File: config.mk
export PLATFORM = asap7
export DESIGN_NAME = dff_pipe
export DESIGN_NICKNAME = d
export VERILOG_FILES = /design/src/rtl/dff_pkg.sv /design/src/rtl/dff_stage.sv /design/src/rtl/dff_pipe.sv
export SDC_FILE = /design/constraint.sdc
export NUM_CORES = 1
export LEC_CHECK = 0
export BUFFER_PORTS_ARGS = -buffer_cell BUFx2_ASAP7_75t_R
export CAP_MARGIN = 15
export CORE_MARGIN = 1
export CORE_UTILIZATION = 28
export CORNER = TC
export DETAILED_ROUTE_END_ITERATION = 7
export PLACE_DENSITY = 0.57
export SYNTH_ARGS = -nofsm -noshare
export SYNTH_HDL_FRONTEND = slang
export SYNTH_SLANG_ARGS = --single-unit
export TNS_END_PERCENT = 50
File: constraint.sdc
# times in ps, capacitances in fF
create_clock -name clk -period 531 [get_ports clk]
set_input_delay 26.55 -clock clk [delete_from_list [all_inputs] [get_ports clk]]
set_output_delay 26.55 -clock clk [all_outputs]
set_load 3 [all_outputs]
File: src/rtl/dff_pkg.sv
// Shared constants and width helpers for the dff_pipe register pipeline.
package dff_pkg;

    localparam int BIT_WIDTH_DEF = 8;
    localparam int DEPTH_DEF     = 4;
    localparam int LANES_DEF     = 2;

    function automatic int lane_vec_w(input int lanes, input int bit_width);
        return lanes * bit_width;
    endfunction

    // Counter must represent 0..DEPTH inclusive.
    function automatic int occ_w(input int depth);
        return $clog2(depth + 1);
    endfunction

endpackage

File: src/rtl/dff_stage.sv
// One pipeline stage: valid bit plus data word, async reset, sync clear, enable.
module dff_stage
    import dff_pkg::*;
#(
    parameter int W = lane_vec_w(LANES_DEF, BIT_WIDTH_DEF)
) (
    input  logic         clk,
    input  logic         rst_in,
    input  logic         clr,
    input  logic         en,
    input  logic         v_in,
    input  logic [W-1:0] d_in,
    output logic         v_out,
    output logic [W-1:0] q_output
);

    always_ff @(posedge clk or posedge rst_in) begin
        if (rst_in) begin
            v_out    <= 1'b0;
            q_output <= '0;
        end else if (clr) begin
            v_out    <= 1'b0;
            q_output <= '0;
        end else if (en) begin
            v_out    <= v_in;
            // Bubbles always carry zero data.
            q_output <= v_in ? d_in : '0;
        end
    end

endmodule

File: src/rtl/dff_pipe.sv
// DEPTH-stage, LANES-wide lock-step delay line with valid tagging, stall,
// backpressure, synchronous flush and occupancy count.
module dff_pipe
    import dff_pkg::*;
#(
    parameter int BIT_WIDTH = BIT_WIDTH_DEF,
    parameter int DEPTH     = DEPTH_DEF,
    parameter int LANES     = LANES_DEF
) (
    input  logic                                     clk,
    input  logic                                     rst_in,
    input  logic                                     en,
    input  logic                                     flush,
    input  logic                                     valid_in,
    input  logic [lane_vec_w(LANES, BIT_WIDTH)-1:0]  d_in,
    input  logic                                     ready_in,
    output logic                                     ready_out,
    output logic                                     valid_out,
    output logic [lane_vec_w(LANES, BIT_WIDTH)-1:0]  q_output,
    output logic [occ_w(DEPTH)-1:0]                  occupancy
);

    localparam int VEC_W = lane_vec_w(LANES, BIT_WIDTH);
    localparam int OCC_W = occ_w(DEPTH);

    logic             advance;
    logic [DEPTH:0]   v_chain;
    logic [VEC_W-1:0] d_chain [DEPTH+1];

    // The whole pipe moves together; a held output freezes bubbles too.
    assign advance   = en & (~valid_out | ready_in);
    assign ready_out = advance & ~flush & ~rst_in;

    assign v_chain[0] = valid_in;
    assign d_chain[0] = d_in;

    for (genvar k = 0; k < DEPTH; k++) begin : g_stage
        dff_stage #(
            .W(VEC_W)
        ) u_stage (
            .clk      (clk),
            .rst_in   (rst_in),
            .clr      (flush),
            .en       (advance),
            .v_in     (v_chain[k]),
            .d_in     (d_chain[k]),
            .v_out    (v_chain[k+1]),
            .q_output (d_chain[k+1])
        );
    end

    assign valid_out = v_chain[DEPTH];
    assign q_output  = d_chain[DEPTH];

    logic occ_inc;
    logic occ_dec;

    assign occ_inc = advance & valid_in;
    assign occ_dec = advance & valid_out;

    always_ff @(posedge clk or posedge rst_in) begin
        if (rst_in) begin
            occupancy <= '0;
        end else if (flush) begin
            occupancy <= '0;
        end else begin
            case ({occ_inc, occ_dec})
                2'b10:   occupancy <= occupancy + OCC_W'(1);
                2'b01:   occupancy <= occupancy - OCC_W'(1);
                default: occupancy <= occupancy;
            endcase
        end
    end

endmodule

* Word level (Yosys, flattened, before mapping) *
Index checks and enable logic that the tools add are counted.

storage, ports and cells
  register bits = 71
  output and inout port bits = 21
  logic and storage cells = 46

operators by class
  add/subtract/negate cells = 2
  eq/ne operators = 2
  mux-type cells = 22
  bitwise logic cells = 9
  reductions and logical operators = 2

operators with widths
  operator               count
  $mux W16               12
  $mux W1                8
  $pmux W3 S2            1
  $and A1 B1 Y1          5
  $add A3 B1 Y3 const B  1
  $mux W3                1
  $not A1 Y1             3
  $reduce_bool A3 Y1     1
  $sub A3 B1 Y3 const B  1
  $eq A2 B1 Y1 const B   1
  $eq A2 B2 Y1 const B   1
  $reduce_bool A2 Y1     1
  $or A1 B1 Y1           1

* Depth between registers and ports, before layout *
Gate-level depths: netlist of run 1.

  depth in word-level cells = 7
  mapped depth = 8
  mapped depth without buffers = 8

* By module *
From an unflattened synthesis of run 1, not the netlist that was laid out.

unflattened totals
  cell total of the unflattened synthesis = 413
  area, all modules = 56.206 µm²

by module, submodules not included
  module     times used  cells an instance  area an instance (µm²)  sequential area each (µm²)
  dff_stage  4           95                 13.107                  6.444
  dff_pipe   1           33                 3.776                   1.137

* Worst setup path after synthesis of run 1 *
Ideal clock, no wire load.

  path kind = reg-to-reg
  from = register g_stage[3].u_stage.v_out
  to = register occupancy[1]
  arrival time = 290.3 ps
  data required time = 522.5 ps
  setup slack = 232.2 ps
  stages on the path, launching flop included = 8
  clock period less this slack = 298.8 ps
  cell sequence = DFFASRHQNx1 INVx1 AND3x1 NAND2x1 FAx1 AND2x2 OA211x2 AO21x1

on the way
  word-level cells in the longest chain between the ends = 7
  elaborated cells between the ends (all ways) = 10
  classes of those cells = eq/ne: 2; mux: 2; bitwise: 5; reduce/logical: 1

RTL lines
  element                                       RTL line                        source
  start, declared                               dff_stage.sv:13                 output logic v_out,
  start signal, assigned                        dff_stage.sv:25                 v_out <= v_in;
  $not A1 Y1                                    dff_pipe.sv:31                  assign advance = en & (~valid_out | ready_in);
  $or A1 B1 Y1                                  dff_pipe.sv:31
  $and A1 B1 Y1                                 dff_pipe.sv:31
  $and A1 B1 Y1 (on tied branches)              dff_pipe.sv:59, dff_pipe.sv:58
  $eq A2 B1 Y1 or $eq A2 B2 Y1 (tied branches)  dff_pipe.sv:67                  case ({occ_inc, occ_dec})
  $pmux W3 S2                                   dff_pipe.sv:67
  $mux W3                                       dff_pipe.sv:64                  end else if (flush) begin
  end signal, assigned                          dff_pipe.sv:68                  2'b10: occupancy <= occupancy + OCC_W'(1);
  end signal, assigned                          dff_pipe.sv:69                  2'b01: occupancy <= occupancy - OCC_W'(1);
  end signal, assigned                          dff_pipe.sv:70                  default: occupancy <= occupancy;
  end, declared                                 dff_pipe.sv:20                  output logic [occ_w(DEPTH)-1:0] occupancy

Parallel ways exist; a longest one is shown, timed or not.
A chain may end at the register's enable or synchronous reset.

* Final worst setup path of run 1 *
  from = register g_stage[3].u_stage.v_out
  to = register g_stage[3].u_stage.q_output[6]

on the way
  word-level cells in the longest chain between the ends = 4

RTL lines
  element                       RTL line         source
  $not A1 Y1                    dff_pipe.sv:31
  $or A1 B1 Y1                  dff_pipe.sv:31
  $and A1 B1 Y1                 dff_pipe.sv:31
  $reduce_bool A2 Y1 (no line)  --
  end signal, assigned          dff_stage.sv:27  q_output <= v_in ? d_in : '0;
  end, declared                 dff_stage.sv:14  output logic [W-1:0] q_output

Every way passes these cells.

==> results of run 1 <==
[placed cells by master, fill, tap and decap left out, types with 2 or more instances in the layout]
| master | n |
|---|---|
| BUFx4 | 9 |
| OAI22x1 | 49 |
| INVx4 | 2 |
| INVx1 | 39 |
| DFFASRHQNx1 | 71 |
| OR3x1 | 3 |
| AO21x1 | 2 |
| OA211x2 | 4 |
| BUFx2 | 77 |
| AND2x2 | 3 |
| AO32x1 | 16 |
| NOR2x1 | 4 |
| INVx3 | 2 |
| BUFx10 | 2 |
| OAI21x1 | 5 |
| TIEHIx1 | 71 |
[metrics by stage]
stage,power (mW),utilization [%]
after CTS,0.226,34.7
after detailed placement,0.117,32.1
after global placement,0.117,32.1
after global routing,0.234,34.8
after floorplan,0.114,-
final,0.225,34.8
[area by class of cell]
class	instances	share of cell area, %
flip-flops and latches	71	49.7
multi-input cells	94	22.5
repair buffers	78	10.7
tie cells	71	5.74
well taps	92	4.96
inverters	40	3.26
clock buffers	12	2.59
clock inverters	4	0.593
[sequential cells by signal (all words and copies together), names as in the netlist]
name / cells
g_stage.u_stage.q_output: 64
g_stage.u_stage.v_out: 4
occupancy: 3
[where the power goes]
part / internal [mW] / leakage (nW) / switching [mW]
Clock: 0.0512 / 2.11 / 0.0552
Combinational: 0.00872 / 17.5 / 0.0171
Sequential: 0.0903 / 10.1 / 0.00203
[path summary, 6_finish.rpt]
check	from	endpoint	depth (start not counted)
min in group asynchronous	rst_in	g_stage[0].u_stage.q_output[15]	2
setup reg to reg	g_stage[3].u_stage.v_out	g_stage[3].u_stage.q_output[6]	4
hold / removal	en	occupancy[1]	3
hold reg to reg	g_stage[0].u_stage.q_output[7]	g_stage[1].u_stage.q_output[7]	1
max in group asynchronous	rst_in	g_stage[3].u_stage.q_output[9]	3
setup / recovery	g_stage[3].u_stage.v_out	g_stage[3].u_stage.q_output[6]	4
[per-layer routing]
metal	part of all wire, %	vias to the layer above
M1	-	994
M2	42	1520
M3	48	93
M4	6.6	26
M5	3.4	0
M6	0	0
M7	0	-
[logic make-up after synthesis]
group                    share of synthesized area (%)
AO/OA/AOI/OAI                                     24.2
adder cells (fa/ha/maj)                          0.462
buffers and inverters                             11.5
flip-flops                                        60.9
other                                           0.0989
AND/OR/NAND/NOR                                   2.90
[timing repair]
item / 4_1_cts / 5_1_grt
hold endpoints to repair: 18 / 1
hold buffers: 33 / 1
setup buffers: 0 / 0
[worst register-to-register path: stages, from the launching register on]
cell         delay, ps
DFFASRHQNx1         77
OAI21x1             76
NAND2x2             85
BUFx6f              65
OAI22x1             35
==> flow_metrics.py, run 1 <==
metrics = {
    "logic_synthesis": {
        "synth_warnings": 1,
        "yosysSeqAreaShare_pct": 60.9,
        "synthTopCellsByArea": "DFFASRHQNx1, OAI22x1, AO32x1, INVx1, BUFx2",
        "ys_top_cells_by_count": "DFFASRHQNx1, OAI22x1, INVx1",
        "synth_seq_cells": 71,
        "synthCells": 239,
        "async_flop_share_pct": 100,
        "postSynthAreaPerCell_sq_um": 0.185,
        "synth_top_cell_area_share_pct": 60.9,
        "yosysMostFrequentCell": "DFFASRHQNx1",
        "synth_cell_types": 24,
        "synth_ff_type": "DFFASRHQNx1",
        "yosysTopAreaCell": "DFFASRHQNx1",
        "netlist_area_sq_um": 44.2,
    },
    "setup_path": {
        "crit_chain": "OAI21x1, NAND2x2, BUFx6f, OAI22x1",
        "cp-end-kind": "flop",
        "crit_buf_inv": 1,
        "start_kind": "flop",
        "critPathMaxStageDelay_ps": 82,
        "crit_required_ps": 571,
        "critical_path_class": "reg -> reg",
        "critPathTopFamily": "compound AO/OA/AOI/OAI gates",
        "arrival_ps": 399,
        "r2r_slack_ps": 173,
        "slowest_stage": "NAND2x2",
        "path_max_fanout": 33,
    },
    "floorplanning": {
        "ios": 43,
        "row_count": 46,
        "coreArea_sq_um": 156,
        "die_w_um": 14.6,
        "start_util_pct": 28.4,
        "die_area_sq_um": 212,
        "die_y_um": 14.6,
    },
    "clocking": {
        "cts_tree": "done",
        "clock-sinks": 71,
        "clk_pin_slew_ps": 22,
        "cts-resized-gates": 0,
        "insertion_delay_ps": 62,
        "root_buffer": "BUFx4",
        "ctsLongestPathBuffers": 2,
        "cts_max_level": 3,
        "cts_made_buffers": 9,
    },
    "grt": {
        "m2_usage_pct": 10.0,
        "track_usage_pct": 4.52,
        "grt_pass1_vias": 2585,
        "grt_pass1_wl_um": 1240,
        "top_usage_layer": "M2",
        "grt_max_degree": 50,
        "m4_usage_pct": 1.73,
        "grtUsagem3_pct": 8.74,
        "grt-ovfl-total": 0,
    },
    "timing": {
        "post-route-worst-setup-slack_ps": 173,
        "report.final.setup_viol": 0,
        "slew_violations": 0,
        "rsz0062_at_grt": "false",
        "tightest_slew_ps": 219,
        "period_share_pct": 67.5,
        "hold_viol": 0,
        "finalCriticalPeriod_ps": 358,
        "final.setup_skew_ps": 3.59,
        "hold_ws_ps": 3.56,
        "setup_tns_ps": 0,
        "relSlewSlack_pct": 31.7,
        "fmax_mhz": 2790,
    },
    "final_layout": {
        "seqCellArea_sq_um": 26.9,
        "final_layout_size_suffix_gt1_share_pct": 28.6,
        "fin_cells": 462,
        "multi_input_area_sq_um": 12.2,
        "syn_to_final_growth_pct": 22.5,
        "fillers": 726,
        "final_nets": 388,
        "antenna_cells": 0,
        "fin_area_sq_um": 54.1,
    },
    "place": {
        "hpwlAfterDp_um": 520,
        "place_area_sq_um": 49.9,
        "post-place-ws_ps": 183,
        "placed_cells": 412,
        "gp_congestion": 0.515,
        "io_buffers": 42,
    },
    "power_and_ir_drop": {
        "pwr_density_cell_mw_per_mm2": 4150,
        "leakage_nw": 29.7,
        "vdd_ir_drop_max_v": 0.00136,
    },
    "drt": {
        "m3_length_um": 349,
        "vias": 2633,
        "wl_per_cell_um": 1.58,
        "firstDrtPassIters": 2,
        "vias_per_cell": 5.70,
        "drc": 0,
        "drt_iter0_drc": 72,
        "wl_m2_um": 307,
        "route.m4.wl_um": 48,
        "routed_wl_um": 731,
        "ant_nets": 0,
    },
    "worst_hold_path": {
        "min_path_type": "in -> reg",
    },
    "outcome": {
        "status": "complete, no violations",
    },
    "job": {
        "drv_cap": 0,
    },
}
Note: power is estimated with default switching activity, not from simulation.
==> inputs of run 2 (changes only) <==
--- a/config.mk
+++ b/config.mk
@@ -11,7 +11,7 @@
 export CORE_UTILIZATION = 28
 export CORNER = TC
 export DETAILED_ROUTE_END_ITERATION = 7
-export PLACE_DENSITY = 0.57
+export PLACE_DENSITY = 0.59
 export SYNTH_ARGS = -nofsm -noshare
 export SYNTH_HDL_FRONTEND = slang
 export SYNTH_SLANG_ARGS = --single-unit
==> constraint.sdc (replaced) <==
# times in ps, capacitances in fF
create_clock -name clk -period 321 [get_ports clk]
set_input_delay 16.05 -clock clk [delete_from_list [all_inputs] [get_ports clk]]
set_output_delay 16.05 -clock clk [all_outputs]
set_load 3 [all_outputs]
==> flow_metrics.py, run 2 (synthesized netlist as in run 1, its figures left out) <==
metrics = {
    "outcome": {
        "status": "complete, no violations",
    },
    "drt": {
        "wl_per_cell_um": 1.44,
        "ant_nets": 0,
        "routed_wl_um": 679,
        "firstDrtPassIters": 2,
        "vias": 2554,
        "drc": 0,
        "drt_iter0_drc": 71,
        "vias_per_cell": 5.43,
    },
    "timing": {
        "report.final.setup_viol": 0,
        "finalCriticalPeriod_ps": 296,
        "setup_tns_ps": 0,
        "slew_violations": 0,
        "final.setup_skew_ps": 3.59,
        "hold_viol": 0,
        "fmax_mhz": 3380,
        "rsz0062_at_grt": "false",
        "tightest_slew_ps": 151,
        "period_share_pct": 92.3,
        "relSlewSlack_pct": 52.8,
    },
    "final_layout": {
        "top_regs": "g_stage.u_stage.q_output (64), g_stage.u_stage.v_out (4), occupancy (3)",
        "antenna_cells": 0,
        "largest_reg_flops": 64,
        "largest-register": "g_stage.u_stage.q_output",
        "layout_common_cells": "BUFx2, DFFASRHQNx1, TIEHIx1",
        "final_nets": 396,
        "final_common_cell": "BUFx2",
        "fin_area_sq_um": 55.1,
        "final_layout_size_suffix_gt1_share_pct": 30.2,
        "syn_to_final_growth_pct": 24.7,
    },
    "setup_path": {
        "r2r_cells": 7,
        "critical_path_class": "reg -> reg",
        "slowest_stage": "DFFASRHQNx1",
        "critPathMaxStageDelay_ps": 76,
        "path_max_fanout": 4,
        "start_kind": "flop",
        "crit_required_ps": 380,
        "crit_chain": "INVx1, AND3x1, NAND2x1, FAx1, AND2x2, OA211x2, AO21x1",
        "arrival_ps": 355,
        "critPathTopFamily": "simple AND/OR/NAND/NOR gates",
        "crit_cells": 7,
        "cp-end-kind": "flop",
        "crit_buf_inv": 1,
    },
    "clocking": {
        "clock-sinks": 71,
        "root_buffer": "BUFx4",
        "clk_pin_slew_ps": 21,
        "cts_made_buffers": 9,
        "cts_tree": "done",
        "insertion_delay_ps": 61,
        "cts_max_level": 3,
        "ctsLongestPathBuffers": 2,
    },
    "floorplanning": {
        "die_y_um": 14.6,
        "start_util_pct": 28.4,
        "die_area_sq_um": 212,
        "row_count": 46,
        "coreArea_sq_um": 156,
        "die_w_um": 14.6,
        "ios": 43,
    },
    "grt": {
        "grt_pass1_vias": 2550,
        "grt_max_degree": 49,
        "grt-ovfl-total": 0,
        "grt_pass1_wl_um": 1170,
        "track_usage_pct": 4.26,
    },
    "place": {
        "hpwlAfterDp_um": 498,
        "gp_congestion": 0.498,
        "io_buffers": 42,
        "place_area_sq_um": 50.5,
    },
    "power_and_ir_drop": {
        "finalPower_uw": 389,
        "pwr_density_cell_mw_per_mm2": 7060,
        "leakage_nw": 31.3,
        "vdd_ir_drop_max_v": 0.00228,
    },
    "job": {
        "drv_cap": 0,
    },
    "worst_hold_path": {
        "min_path_type": "in -> reg",
        "worstHoldPathCells": 4,
    },
}
[run 2: cell type report]
class | instances | area (sq um)
Inverter | 40 | 1.76
Tap cell | 92 | 2.68
Fill cell | 754 | 100
Multi-Input combinational cell | 94 | 12.2
Clock inverter | 1 | 0.0729
Clock buffer | 15 | 1.85
Tie cell | 71 | 3.11
Sequential cell | 71 | 26.9
Timing Repair Buffer | 86 | 6.55
[run 2: worst paths after layout]
kind                                                  from                              end  slack [ps]
hold / removal                                    valid_in         g_stage[0].u_stage.v_out           3
setup / recovery                  g_stage[3].u_stage.v_out                     occupancy[1]          25
setup reg to reg                  g_stage[3].u_stage.v_out                     occupancy[1]          25
max in group asynchronous                           rst_in   g_stage[1].u_stage.q_output[5]         196
min in group asynchronous                           rst_in         g_stage[3].u_stage.v_out          15
hold reg to reg            g_stage[0].u_stage.q_output[10]  g_stage[1].u_stage.q_output[10]          54
[run 2: metal layers]
layer | wire, um | part of all wire [%] | GRT usage (%) | vias to the layer above
M7 | 0 | 0 | 0 | -
M6 | 0 | 0 | 0 | 0
M5 | 29 | 4.3 | 2.15 | 0
M4 | 41 | 6.0 | 1.41 | 29
M3 | 313 | 46 | 8.01 | 78
M2 | 294 | 43 | 9.45 | 1437
M1 | - | - | - | 1010
[run 2: what timing repair did]
action | in CTS | in global routing
setup buffers | 0 | 0
hold endpoints to repair | 53 | 2
gates resized for setup | 0 | 0
hold buffers | 36 | 1
[run 2: power breakdown]
part	switching (mW)	total [mW]	internal (mW)	leakage [nW]
registers	0.00316	0.153	0.149	10.1
clock network	0.0852	0.192	0.107	2.45
logic	0.0284	0.0443	0.0159	18.7
[run 2: worst reg2reg max path, delay by kind of cell, from the launching register on]
family	cells	stage delay, ps
DFF	1	76
AOI/OAI and AO/OA	2	56
buffers and inverters	1	27
and+or+nand+nor	3	84
adders and majority gates	1	51
[run 2: metrics by stage]
| step | std cells | worst slack, ps | utilization [%] | hold WS (ps) |
|---|---|---|---|---|
| finish | 470 | 24.9 | 35.4 | 2.51 |
| floorplan | 309 | 22.2 | - | 22.7 |
| detailed placement | 417 | 23.4 | 32.4 | 40.0 |
| global route | 470 | 12.8 | 35.4 | 0.741 |
| global placement | 417 | 30.6 | 32.4 | 39.6 |
| CTS | 469 | 24.0 | 35.4 | 0.870 |
==> inputs of run 3 (changes only) <==
--- a/config.mk
+++ b/config.mk
@@ -7,7 +7,7 @@
 export LEC_CHECK = 0
 export BUFFER_PORTS_ARGS = -buffer_cell BUFx2_ASAP7_75t_R
 export CAP_MARGIN = 15
-export CORE_MARGIN = 1
+export CORE_MARGIN = 3
 export CORE_UTILIZATION = 28
 export CORNER = TC
 export DETAILED_ROUTE_END_ITERATION = 7
==> flow_metrics.py, run 3 (synthesized netlist as in run 1, its figures left out) <==
metrics = {
    "grt": {
        "grt_pass1_vias": 2588,
        "grt_pass1_wl_um": 1300,
        "grt-ovfl-total": 0,
        "track_usage_pct": 2.94,
        "grt_max_degree": 41,
    },
    "setup_path": {
        "critical_path_class": "reg -> out",
        "arrival_ps": 272,
        "start_kind": "flop",
        "critPathMaxStageDelay_ps": 64,
        "slowest_stage": "DFFASRHQNx1",
        "crit_required_ps": 305,
        "path_max_fanout": 11,
        "crit_chain": "BUFx3, OAI21x1, OR2x2, NOR2x1, BUFx2",
        "cp-end-kind": "output port",
    },
    "outcome": {
        "status": "complete, no violations",
    },
    "place": {
        "hpwlAfterDp_um": 606,
        "io_buffers": 42,
        "gp_congestion": 0.496,
    },
    "power_and_ir_drop": {
        "pwr_density_cell_mw_per_mm2": 6690,
        "leakage_nw": 31.2,
        "vdd_ir_drop_max_v": 0.00173,
        "finalPower_uw": 368,
    },
    "clocking": {
        "cts_made_buffers": 9,
        "cts_max_level": 3,
        "cts_tree": "done",
        "root_buffer": "BUFx4",
        "cts_setup_buffers": 0,
        "cts-resized-gates": 0,
        "cts_hold_buf": 39,
        "clk_pin_slew_ps": 23,
        "ctsLongestPathBuffers": 2,
        "clock-sinks": 71,
        "insertion_delay_ps": 63,
    },
    "timing": {
        "hold_viol": 0,
        "tightest_slew_ps": 145,
        "period_share_pct": 89.7,
        "rsz0062_at_grt": "false",
        "report.final.setup_viol": 0,
        "relSlewSlack_pct": 54.5,
        "fmax_mhz": 3470,
        "setup_tns_ps": 0,
        "finalCriticalPeriod_ps": 288,
        "slew_violations": 0,
        "final.setup_skew_ps": 4.13,
    },
    "final_layout": {
        "syn_to_final_growth_pct": 24.4,
        "final_nets": 399,
        "antenna_cells": 0,
        "largest_reg_flops": 64,
        "layout_common_cells": "BUFx2, DFFASRHQNx1, TIEHIx1",
        "top_regs": "g_stage.u_stage.q_output (64), g_stage.u_stage.v_out (4), occupancy (3)",
        "final_common_cell": "BUFx2",
        "largest-register": "g_stage.u_stage.q_output",
        "final_layout_size_suffix_gt1_share_pct": 30.7,
    },
    "drt": {
        "routed_wl_um": 804,
        "vias_per_cell": 5.58,
        "drt_iter0_drc": 56,
        "vias": 2628,
        "wl_per_cell_um": 1.71,
        "drc": 0,
        "firstDrtPassIters": 4,
        "ant_nets": 0,
    },
    "floorplanning": {
        "ios": 43,
        "start_util_pct": 29.0,
        "die_w_um": 18.6,
        "row_count": 45,
        "die_y_um": 18.6,
        "die_area_sq_um": 345,
        "coreArea_sq_um": 152,
    },
    "job": {
        "drv_cap": 0,
    },
    "worst_hold_path": {
        "min_path_type": "in -> reg",
    },
}
-- run 3: final timing paths --
kind	from	to	slack, ps	depth (start not counted)
setup / recovery	g_stage[3].u_stage.v_out	ready_out	33	5
hold / removal	flush	occupancy[2]	3	4
setup reg to reg	g_stage[3].u_stage.v_out	g_stage[0].u_stage.v_out	38	7
hold reg to reg	g_stage[0].u_stage.q_output[13]	g_stage[1].u_stage.q_output[13]	54	1
max in group asynchronous	rst_in	g_stage[2].u_stage.q_output[2]	202	5
min in group asynchronous	rst_in	g_stage[3].u_stage.v_out	17	4
-- run 3: critical path: cells and delay by family (launching register included) --
| kind | cells | cell delay (ps) |
|---|---|---|
| simple gates | 2 | 53 |
| compound gates | 1 | 40 |
| flops | 1 | 64 |
| buf+inv | 2 | 52 |
-- run 3: metal layers --
| metal | vias to the layer above | global-route usage, % | share of wire (%) | routed length [um] |
|---|---|---|---|---|
| M1 | 1016 | - | - | - |
| M2 | 1481 | 6.34 | 41 | 329 |
| M3 | 99 | 5.17 | 44 | 354 |
| M4 | 30 | 1.28 | 9.5 | 76 |
| M5 | 2 | 1.74 | 5.3 | 43 |
| M6 | 0 | 0 | 0 | 0 |
| M7 | - | 0 | 0 | 0 |
-- run 3: cell type report --
| type | instances | area [sq um] |
|---|---|---|
| well taps | 90 | 2.62 |
| tie cells | 71 | 3.11 |
| repair buffers | 89 | 6.78 |
| inverters | 40 | 1.76 |
| flip-flops and latches | 71 | 26.9 |
| clock buffers | 11 | 1.27 |
| clock inverters | 5 | 0.379 |
| multi-input cells | 94 | 12.2 |
| fillers | 750 | 97.2 |
-- run 3: stage by stage --
stage	setup WS [ps]	instance area (sq um)	cells	utilization (%)	hold slack, ps
5_1_grt	17.3	55.0	471	36.1	0.155
2_1_floorplan	22.2	47.3	309	-	22.7
3_5_place_dp	39.1	50.5	416	33.2	39.9
3_3_place_gp	49.1	50.5	416	33.2	39.5
6_report	33.0	55.0	471	36.1	2.92
4_1_cts	31.8	55.0	471	36.1	1.36
-- run 3: power by group --
group          total [mW]  internal, mW  switching (mW)  leakage [nW]
Combinational      0.0451        0.0162          0.0289          19.1
Sequential          0.152         0.149         0.00314          10.1
Clock               0.170        0.0775          0.0929          1.96
